## src/rtl/gnt_sched_pkg.sv

```systemverilog
// gnt_sched_pkg: shared state encoding, default latency window and delay clamp helper for gnt_scheduler
package gnt_sched_pkg;
  typedef enum logic [1:0] {IDLE, WAIT, HOLD} gnt_state_e;
  localparam int GS_MIN_DLY = 3;
  localparam int GS_MAX_DLY = 5;
  typedef struct packed {
    logic [31:0] d;
    logic        oor;
  } clamp_t;
  function automatic clamp_t clamp_dly(input logic [31:0] sel, input logic [31:0] lo, input logic [31:0] hi);
    clamp_t c;
    c.d   = sel < lo ? lo : sel > hi ? hi : sel;
    c.oor = (sel < lo) || (sel > hi);
    return c;
  endfunction
endpackage

```

## src/rtl/gnt_scheduler_edge_det.sv

```systemverilog
// edge_det: one-flop rise/fall detector with asynchronous active-low reset
module edge_det (
  input  logic clk,
  input  logic rst_n,
  input  logic d,
  output logic rise,
  output logic fall
);
  logic q;
  // previous-cycle copy of the input; resets low so a level held through reset reads as a rise
  always_ff @(posedge clk or negedge rst_n)
    if (!rst_n) q <= 1'b0;
    else q <= d;
  assign rise = d & ~q;
  assign fall = ~d & q;
endmodule

```

## src/rtl/gnt_scheduler.sv

```systemverilog
// gnt_scheduler: req-rise to single-cycle gnt with clamped latency; GNT_SCHEDULER_SVA_EN adds handshake assertions
module gnt_scheduler
  import gnt_sched_pkg::*;
#(
  parameter int MIN_DLY = GS_MIN_DLY,
  parameter int MAX_DLY = GS_MAX_DLY,
  parameter int DLY_W   = 3,
  parameter int CNT_W   = 8
) (
  input  logic             clk,
  input  logic             rst_n,
  input  logic             req,
  input  logic [DLY_W-1:0] dly_sel,
  output logic             gnt,
  output logic             busy,
  output logic             clamp_err,
  output logic             abort,
  output logic [CNT_W-1:0] grant_cnt
);
  gnt_state_e       state, state_n;
  logic [DLY_W-1:0] cnt, cnt_n;
  logic [CNT_W-1:0] grant_cnt_n;
  logic             gnt_n, busy_n, abort_n, clamp_err_n;
  logic             rise, fall;
  clamp_t           c;
  edge_det u_req_edge (
    .clk  (clk),
    .rst_n(rst_n),
    .d    (req),
    .rise (rise),
    .fall (fall)
  );
  // in WAIT/HOLD req was high on the previous edge, so a fall there is exactly req going low
  always_comb begin
    c           = clamp_dly(32'(dly_sel), MIN_DLY, MAX_DLY);
    state_n     = state;
    cnt_n       = cnt;
    gnt_n       = 1'b0;
    busy_n      = busy;
    abort_n     = 1'b0;
    clamp_err_n = clamp_err;
    grant_cnt_n = grant_cnt;
    case (state)
      IDLE: if (rise) begin
        state_n     = WAIT;
        cnt_n       = DLY_W'(c.d - 32'd1);
        busy_n      = 1'b1;
        clamp_err_n = clamp_err | c.oor;
      end
      WAIT: if (fall) begin
        state_n = IDLE;
        busy_n  = 1'b0;
        abort_n = 1'b1;
      end else if (cnt == DLY_W'(1)) begin
        state_n     = HOLD;
        busy_n      = 1'b0;
        gnt_n       = 1'b1;
        grant_cnt_n = grant_cnt + CNT_W'(1);
      end else begin
        cnt_n = cnt - DLY_W'(1);
      end
      HOLD: state_n = fall ? IDLE : HOLD;
      default: state_n = IDLE;
    endcase
  end
  // all outputs are registered so gnt/abort are clean single-cycle pulses
  always_ff @(posedge clk or negedge rst_n)
    if (!rst_n) begin
      state     <= IDLE;
      cnt       <= '0;
      gnt       <= 1'b0;
      busy      <= 1'b0;
      abort     <= 1'b0;
      clamp_err <= 1'b0;
      grant_cnt <= '0;
    end else begin
      state     <= state_n;
      cnt       <= cnt_n;
      gnt       <= gnt_n;
      busy      <= busy_n;
      abort     <= abort_n;
      clamp_err <= clamp_err_n;
      grant_cnt <= grant_cnt_n;
    end
`ifdef GNT_SCHEDULER_SVA_EN
  a_lat: assert property (@(posedge clk) disable iff (!rst_n)
    $rose(req) ##1 req[*(MIN_DLY-1)] |-> ##[1:MAX_DLY-MIN_DLY+1] ($rose(gnt) or !req))
    $info("a_lat pass at %0t", $time); else $error("a_lat fail at %0t", $time);
  a_pulse: assert property (@(posedge clk) disable iff (!rst_n) gnt |=> !gnt)
    $info("a_pulse pass at %0t", $time); else $error("a_pulse fail at %0t", $time);
  a_busy: assert property (@(posedge clk) disable iff (!rst_n) $rose(gnt) |-> $past(busy))
    $info("a_busy pass at %0t", $time); else $error("a_busy fail at %0t", $time);
`else
`endif
endmodule
```

## config.mk

```make
export PLATFORM = ihp-sg13g2
export DESIGN_NAME = gnt_scheduler
export DESIGN_NICKNAME = d
export VERILOG_FILES = /design/src/rtl/gnt_sched_pkg.sv /design/src/rtl/gnt_scheduler_edge_det.sv /design/src/rtl/gnt_scheduler.sv
export SDC_FILE = /design/constraint.sdc
export NUM_CORES = 1
export LEC_CHECK = 0
export ABC_CLOCK_PERIOD_IN_PS = 1200
export BUFFER_PORTS_ARGS = -buffer_cell sg13g2_buf_1
export CORE_AREA = 18 18 81 84
export CTS_CLUSTER_DIAMETER = 120
export CTS_CLUSTER_SIZE = 4
export DETAILED_ROUTE_END_ITERATION = 12
export DIE_AREA = 0 0 99 102
export GPL_ROUTABILITY_DRIVEN = 0
export GPL_TIMING_DRIVEN = 1
export HOLD_SLACK_MARGIN = 0.1
export PLACE_DENSITY = 0.64
export SLEW_MARGIN = 20
export SYNTH_ARGS = -nofsm -noshare
export SYNTH_HDL_FRONTEND = slang
export SYNTH_SLANG_ARGS = --single-unit
```

## constraint.sdc

```tcl
create_clock -name clk -period 1.2 [get_ports clk]
set_clock_uncertainty 0.05 [all_clocks]
set_input_delay 0.12 -clock clk [delete_from_list [all_inputs] [get_ports clk]]
set_output_delay 0.12 -clock clk [all_outputs]
set_load 0.01 [all_outputs]
```

==> results.md, run 1 <==
* Status: complete, no violations
* R2r setup slk at around 0.094 ns
* Post-synthesis sequential area ratio at approximately three fifths
* Hold endpoint: abort$_DFF_PN0_
* TritonCTS Buffers at 5
* Yosys reg bits at 18
* Final core occ at 43.1%
* Avg WL per Cell at 22.4 um
* Metal2 WL at roughly 1200 um
* Crit Path Category: flop to flop
* Syn_nets at 84
* Yosys warnings at 1
* RSZ-0062 raised after global routing: no
* Hold_ws at 0.122 ns
* Htree depth at 2
* Nets at between 100 and 150
* Clock network power share at 12.5%
* Post-synthesis cell type count at 21
* Global-route wire length before repair at between 4000 and 5000 um
* Synth-to-layout area growth at 15.0%
* Origin of the critical flop-to-flop path: state[1]$_DFFE_PN0P_
* Core area at between 4000 and 5000 um^2
* IO Port Bufs at 17
* Crit path max fanout at 6
* GRT overflow at 0
* Vias in the first global route at roughly 670
* Clock Tree Root: buf_2
* Residual DRC at 0
* Die height at just over 100 um
* Clock Path Buffers at 2
* Place WS at approximately 0.12 ns
* Gate power share at 22.9%
* Clock latency on the worst-skew pair at between 0.15 and 0.2 ns
* Total GRT Usage at 3.81%
* Pwr/cell area at between 900 and 1000 nW/um^2
* Largest net degree at the start of global routing at 9
* PostCTS Resize Cnt at 0
* Slew headroom at 90.1%
* Routed WL at around 2400 um
* Crit share post-route at 92.2%
* Die Wd at around 100 um
* Initial DRC count at 42
* Max cap viols at 0
* Worst min path class: input pin to flop
* Switching Power at 423 uW
* Via Count at 606
* Seq pwr share at about 65%
* Worst-path clk slew at 0.05 ns
* Worst setup EP type: flop
* Tap cell count at 0
* Critical Path Source Type: flop
* P_leak at about 150 nW
* Site row count at 17
* Max IR drop VDD at between 4000 and 5000 uV
* Hold depth at 3
* Netlist Area Pre-Place at roughly 1500 um^2
* FF-to-FF path depth at 5
* Hold Startpoint: req
* N_diodes at 0
* Clock sinks at 18
* Syn Area/Cell at approximately 19 um^2
* Post-Syn Instances at roughly 80
* Final min period at 1.11 ns
* Setup bufs post-CTS at 0
* Crit path DAT at between 1 and 1.5 ns
* Slew @ Worst Pin at approximately 0.25 ns
* Total power at 1.71 mW
* Max-fanout violation count at 0
* DP HPWL at 1910 um
* Io pins at 18
* Final TNS setup at 0 ns
* Maximum clock rate at approximately 900 MHz
* FILL cells at 254
* Final hold violation count at 0
* Die area at between 10000 and 15000 um^2
* Metal4 Wirelength at approximately 21 um
* Vias per cell at ~5.7
* Worst endpoint required time at about 1.2 ns
* Starting Density at between 30% and 40%
* Setup violators final at 0
* TritonCTS clock tree: built
* Drt first pass iters at 3
* Switching part of the total power at between 20% and 30%
* Metal3 routed WL at between 1000 and 1500 um
* Number of routed nets with antenna violations at 0
* Antenna violations before repair at 0
* Worst setup margin at about 0.094 ns
* Fraction of layout cells with a size suffix above 1 at 5.61%
* RR Endpoint: grant_cnt[2]$_DFFE_PN0P_
* Slew Limit Fails at 0
* Internal at around 1.3 mW
[power by group through the flow]
stage / combinational, mW / sequential (mW) / clock [mW]
6_report: 0.391 / 1.10 / 0.214
5_1_grt: 0.446 / 1.12 / 0.255
4_1_cts: 0.398 / 1.10 / 0.224
3_5_place_dp: 0.391 / 1.12 / 0
3_3_place_gp: 0.391 / 1.11 / 0
2_1_floorplan: 0.257 / 1.11 / 0
[worst max path at each step]
stage | startpoint | to | slack (ns) | depth (start not counted)
after floorplan | state[1]$_DFFE_PN0P_ | grant_cnt[4]$_DFFE_PN0P_ | 0.12 | 4
after global placement | state[1]$_DFFE_PN0P_ | grant_cnt[1]$_DFFE_PN0P_ | 0.16 | 5
after detailed placement | state[1]$_DFFE_PN0P_ | grant_cnt[1]$_DFFE_PN0P_ | 0.12 | 5
after CTS | cnt[0]$_DFFE_PN0P_ | grant_cnt[2]$_DFFE_PN0P_ | 0.09 | 5
after global routing | cnt[0]$_DFFE_PN0P_ | grant_cnt[2]$_DFFE_PN0P_ | 0.0007 | 5
final | state[1]$_DFFE_PN0P_ | grant_cnt[2]$_DFFE_PN0P_ | 0.09 | 5
[critical path, stage by stage (launching register included)]
cell and delay [ns]:
dfrbpq_1 0.22, nand3b_1 0.15, nor4_2 0.22, buf_1 0.17, nand2_1 0.08, xnor2_1 0.10
[Yosys cell counts, drive strengths merged]
library cell | instances | area, um^2
a21o | 1 | 12.7
a21oi | 4 | 36.3
a22oi | 2 | 21.7
and2 | 4 | 36.3
and3 | 2 | 25.4
and4 | 1 | 14.5
dfrbpq | 18 | 882
inv | 4 | 21.8
mux2 | 1 | 18.1
nand2 | 4 | 29.0
nand2b | 6 | 54.4
nand3 | 3 | 27.2
nand3b | 4 | 50.8
nand4 | 3 | 32.7
nor2 | 3 | 21.8
nor2b | 4 | 36.3
nor3 | 1 | 9.07
nor4 | 1 | 21.8
o21ai | 4 | 36.3
xnor2 | 7 | 102
xor2 | 1 | 14.5
[cell families (layout without fill, tap and decap cells)]
family,count (synthesis),in the layout,share of synthesized area [%]
buffers and inverters,4,33,1.45
muxes,1,1,1.21
DFF,18,18,58.6
AOI/OAI and AO/OA,11,11,7.11
xor gates and xnor gates,8,8,7.72
and+or+nand+nor,36,36,23.9
[sequential cells by signal, indices dropped and copies added (netlist names)]
| name | count |
|---|---|
| gnt | 1 |
| state | 2 |
| cnt | 3 |
| grant_cnt | 8 |
| u_req_edge.q | 1 |
| busy | 1 |
| clamp_err | 1 |
| abort | 1 |
[layout by cell type, fill, tap and decap left out, drive strengths merged, types with 4 or more instances in the layout]
| master | instances |
|---|---|
| inv | 6 |
| nand2 | 4 |
| nand2b | 6 |
| dfrbpq | 18 |
| o21ai | 4 |
| xnor2 | 7 |
| a21oi | 4 |
| and2 | 4 |
| nor2b | 4 |
| nand3b | 4 |
| buf | 26 |
[through the flow]
stage               cell area (um^2)  cells
floorplan                       1500     78
global placement                1660     99
detailed placement              1660     99
CTS                             1730    107
global route                    1730    107
finish                          1730    107
[per-layer routing]
layer   vias to the layer above  part of all wire (%)  global-route usage, %
Metal2                      261                    50                   8.42
Metal4                        0                  0.88                      0
Metal1                      341                     -                      -
Metal5                        -                     0                      0
Metal3                        4                    49                   6.91
[area by class of cell]
class,instances,area [um^2],area share (%)
clock buffer,5,45.4,2.62
clock inverter,2,10.9,0.630
inverter,4,21.8,1.26
multi-input combinational,56,601,34.7
sequential,18,882,51.0
timing repair buffer,22,169,9.76
[what timing repair did]
item / in CTS / in global routing
hold buffers: 1 / 0
endpoints found under the setup margin: 0 / 0
hold endpoints to repair: 1 / 0
(Power assumes the default switching activity.)
==> run 2: changes to the inputs <==
CTS_BUF_LIST = sg13g2_buf_4   (was not set)
==> results.md, run 2 (synthesis gave the netlist of run 1 again) <==
* Antenna violations before repair at 0
* Hold depth at 3
* Synth-to-layout area growth at 16.8%
* Commonest non-fill, non-tap cell in the layout: buf_1
* Pwr/cell area at 1020 nW/um^2
* Max cap viols at 0
* Final TNS setup at 0 ns
* Top reg by flops: grant_cnt
* Via Count at ~600
* Vias per cell at 5.64
* Die height at around 100 um
* Largest registers: grant_cnt (8), cnt (3), state (2)
* Core area at 4010 um^2
* TritonCTS clock tree: built
* Nets at approximately 110
* Max IR drop VDD at 11300 uV
* Tap cell count at 0
* Htree depth at 2
* Slew Limit Fails at 0
* Setup bufs post-CTS at 0
* P_leak at 146 nW
* Commonest non-fill, non-tap cells in the layout: 21 x buf_1, 18 x dfrbpq_1, 7 x xnor2_1
* Clock Path Buffers at 2
* Crit path max fanout at 6
* Origin of the critical flop-to-flop path: state[1]$_DFFE_PN0P_
* TritonCTS Buffers at 5
* Gate power share at 21.8%
* Status: complete, no violations
* PostCTS Resize Cnt at 0
* Total GRT Usage at about 3.8%
* Seq pwr share at between 60 and 70%
* RSZ-0062 raised after global routing: no
* Maximum clock rate at between 900 and 1000 MHz
* FF-to-FF path depth at 5
* Hold Startpoint: req
* RR Endpoint: grant_cnt[2]$_DFFE_PN0P_
* Final min period at around 1.1 ns
* Switching Power at about 430 uW
* R2r setup slk at 0.10 ns
* Clock network power share at between 15 and 20%
* Hold endpoint: abort$_DFF_PN0_
* Setup violators final at 0
* Max-fanout violation count at 0
* Final hold violation count at 0
* Crit share post-route at 91.5%
* Worst path max stage delay at about 0.22 ns
* Die area at just over 10000 um^2
* Io pins at 18
* Crit-path slowest cell: nor4_2
* Initial DRC count at 48
* Slew headroom at 90.1%
* Slew @ Worst Pin at between 0.2 and 0.25 ns
* Drt first pass iters at 3
* Worst-path clk slew at about 0.040 ns
* Residual DRC at 0
* Worst endpoint required time at between 1 and 1.5 ns
* Global-route wire length before repair at 4040 um
* Die Wd at 99 um
* Largest net degree at the start of global routing at 9
* Switching part of the total power at between 20% and 30%
* Routed WL at around 2400 um
* Largest register FFs at 8
* Clock Tree Root: buf_4
* Vias in the first global route at 662
* Clock latency on the worst-skew pair at around 0.19 ns
* GRT overflow at 0
* Site row count at 17
* Worst setup EP type: flop
* Internal at ~1.4 mW
* Fraction of layout cells with a size suffix above 1 at under 10%
* Starting Density at between 30% and 40%
* Final core occ at 43.8%
* CP Cell Sequence: nand3b_1 -> nor4_2 -> buf_1 -> nand2_1 -> xnor2_1
* Clock sinks at 18
* Worst min path class: input pin to flop
* Crit Path Category: flop to flop
* Critical Path Source Type: flop
* Avg WL per Cell at around 23 um
* DP HPWL at ~1900 um
* IO Port Bufs at 17
* N_diodes at 0
* Number of routed nets with antenna violations at 0
* Crit path DAT at about 1.1 ns
==> run 2: worst max-delay path, delay by kind of cell, from the launching register on <==
kind / cells / cell delay (ns)
simple gates: 3 / 0.45
flops: 1 / 0.21
buf+inv: 1 / 0.17
xor+xnor: 1 / 0.10
==> run 2: cell type report <==
cell class / instances / area (um^2)
fillers: 251 / 2250
clock buffers: 5 / 72.6
flip-flops and latches: 18 / 882
multi-input cells: 56 / 601
clock inverters: 2 / 10.9
inverters: 4 / 21.8
repair buffers: 22 / 169
==> run 2: power groups by stage <==
stage / registers [mW] / clock network (mW) / logic (mW)
3_5_place_dp: 1.12 / 0 / 0.391
6_report: 1.11 / 0.292 / 0.391
2_1_floorplan: 1.11 / 0 / 0.257
4_1_cts: 1.11 / 0.300 / 0.399
3_3_place_gp: 1.11 / 0 / 0.391
5_1_grt: 1.13 / 0.331 / 0.446
==> run 2: worst max path at each step <==
stage | from | endpoint | slack (ns) | cells past startpoint
CTS | state[1]$_DFFE_PN0P_ | grant_cnt[2]$_DFFE_PN0P_ | 0.1 | 5
detailed placement | state[1]$_DFFE_PN0P_ | grant_cnt[1]$_DFFE_PN0P_ | 0.12 | 5
finish | state[1]$_DFFE_PN0P_ | grant_cnt[2]$_DFFE_PN0P_ | 0.10 | 5
global placement | state[1]$_DFFE_PN0P_ | grant_cnt[1]$_DFFE_PN0P_ | 0.16 | 5
global route | cnt[0]$_DFFE_PN0P_ | grant_cnt[2]$_DFFE_PN0P_ | 0.01 | 5
floorplan | state[1]$_DFFE_PN0P_ | grant_cnt[4]$_DFFE_PN0P_ | 0.12 | 4
==> run 2: metal layers <==
layer	GRT usage [%]	routed length, um	vias to the layer above
Metal2	9.17	1260	258
Metal3	6.43	1140	2
Metal5	0	0	-
Metal4	0	16	0
Metal1	-	-	344
==> run 2: per-stage QoR <==
stage | power (mW) | worst slack, ns | instances | instance area (um^2) | hold WS, ns
6_report | 1.79 | 0.102 | 107 | 1760 | 0.121
5_1_grt | 1.91 | 0.0115 | 107 | 1760 | 0.128
4_1_cts | 1.81 | 0.0991 | 107 | 1760 | 0.125
3_5_place_dp | 1.51 | 0.118 | 99 | 1660 | 0.193
3_3_place_gp | 1.50 | 0.164 | 99 | 1660 | 0.183
2_1_floorplan | 1.37 | 0.124 | 78 | 1500 | 0.102
==> run 2: timing repair <==
| item | in CTS | in global routing |
|---|---|---|
| setup endpoints to repair | 0 | 0 |
| hold buffers | 1 | 0 |
| endpoints found under the hold margin | 1 | 0 |
==> run 3: changes to the inputs <==
SETUP_SLACK_MARGIN = 0.15   (was not set)
==> results.md, run 3 (synthesis gave the netlist of run 1 again) <==
* RSZ-0062 raised after global routing: yes
* Worst min path class: input pin to async pin
* Bufs and invs on worst path at 2
* Worst setup margin at 0.202 ns
* TritonCTS clock tree: built
* Number of routed nets with antenna violations at 0
* IO Port Bufs at 17
* Final min period at about 1 ns
* Cell area after layout at between 1500 and 2000 um^2
* Crit Path Category: flop to flop
* Residual DRC at 0
* Largest register FFs at 8
* Vias in the first global route at around 680
* Antenna violations before repair at 0
* FF-to-FF path depth at 6
* Final TNS setup at 0 ns
* Vias per cell at between 5 and 6
* Drt first pass iters at 4
* Largest registers: grant_cnt (8), cnt (3), state (2)
* Pwr/cell area at approximately 1000 nW/um^2
* Fraction of layout cells with a size suffix above 1 at approximately 15%
* CP Cell Sequence: nand3b_1 -> nor4_2 -> buf_2 -> buf_1 -> nand3_1 -> xnor2_1
* Slew Limit Fails at 0
* Slew headroom at just over 90%
* Die area at ~10000 um^2
* Top reg by flops: grant_cnt
* Critical path depth at 6
* Site row count at 17
* Max cap viols at 0
* Via Count at between 600 and 700
* Origin of the critical flop-to-flop path: state[0]$_DFFE_PN0P_
* P_leak at around 140 nW
* Clock Tree Root: buf_4
* Maximum clock rate at 1000 MHz
* Nets at approximately 120
* GRT overflow at 0
* Worst setup EP type: flop
* Crit path DAT at a little over 1 ns
* Slew @ Worst Pin at approximately 0.23 ns
* Crit-path slowest cell: dfrbpq_2
* Starting Density at between 30% and 40%
* Io pins at 18
* RR Endpoint: grant_cnt[3]$_DFFE_PN0P_
* Critical Path Source Type: flop
* Die height at 102 um
* Worst endpoint required time at around 1.2 ns
* Clock Path Buffers at 2
* Tap cell count at 0
* Clock latency on the worst-skew pair at between 0.15 and 0.2 ns
* Crit path max-delay family: simple AND/OR/NAND/NOR gates
* Worst path max stage delay at about 0.2 ns
* Die Wd at 99 um
* Routed WL at 2570 um
* Largest net degree at the start of global routing at 9
* Htree depth at 2
* Total GRT Usage at under 10%
* Worst-path clk slew at approximately 0.04 ns
* TritonCTS Buffers at 5
* Crit share post-route at 83.2%
* Max-fanout violation count at 0
* Commonest non-fill, non-tap cells in the layout: 26 x buf_1, 15 x dfrbpq_1, 7 x xnor2_1
* Status: complete, no violations
* Clock sinks at 18
* Avg WL per Cell at 21.9 um
* Global-route wire length before repair at 4280 um
* Commonest non-fill, non-tap cell in the layout: buf_1
* Crit path max fanout at 7
* Crit. Startpoint: state[0]$_DFFE_PN0P_
* Setup violators final at 0
* N_diodes at 0
* Max IR drop VDD at roughly 7600 uV
* Core area at 4010 um^2
* R2r setup slk at slightly above 0.2 ns
* DP HPWL at ~2000 um
* Place WS at around 0.13 ns
* Synth-to-layout area growth at 23.3%
* Final core occ at a little under half
* Crit path to: grant_cnt[3]$_DFFE_PN0P_
* Final hold violation count at 0
* Area after DPL at approximately 1700 um^2
* Initial DRC count at 51
[run 3: worst min path at each step]
| stage | endpoint | slack [ns] | depth (start not counted) |
|---|---|---|---|
| global placement | u_req_edge.q$_DFF_PN0_ | 0.18 | 1 |
| floorplan | u_req_edge.q$_DFF_PN0_ | 0.10 | 0 |
| detailed placement | u_req_edge.q$_DFF_PN0_ | 0.19 | 1 |
| global route | state[0]$_DFFE_PN0P_ | 0.13 | 1 |
| finish | state[0]$_DFFE_PN0P_ | 0.13 | 1 |
| CTS | abort$_DFF_PN0_ | 0.11 | 3 |
[run 3: final cells by class]
type	instances	area [um^2]
timing repair buffer	31	241
clock buffer	5	72.6
sequential	18	887
inverter	4	23.6
fill	249	2160
clock inverter	3	16.3
multi-input combinational	56	613
[run 3: per-stage QoR]
step / hold slack [ns] / cells / total power, mW
after CTS: 0.113 / 113 / 1.85
after detailed placement: 0.186 / 99 / 1.52
final: 0.128 / 117 / 1.87
after global placement: 0.185 / 99 / 1.50
after global routing: 0.128 / 117 / 1.99
after floorplan: 0.102 / 78 / 1.37
[run 3: routing by layer]
| layer | track usage (%) | wire [um] | part of all wire (%) |
|---|---|---|---|
| Metal2 | 10.5 | 1410 | 55 |
| Metal3 | 6.09 | 1140 | 44 |
| Metal4 | 0 | 18 | 0.70 |
| Metal5 | 0 | 0 | 0 |
[run 3: power by group]
part	internal [mW]	switching (mW)
clock network	0.160	0.139
registers	1.02	0.0831
logic	0.227	0.233
[run 3: repair_timing]
action / in CTS / in global routing
hold endpoints to repair: 1 / 0
endpoints found under the setup margin: 6 / 9
gates resized for setup: 3 / 6
pin swaps: 2 / 6
hold buffers: 1 / 0
setup buffers: 5 / 4
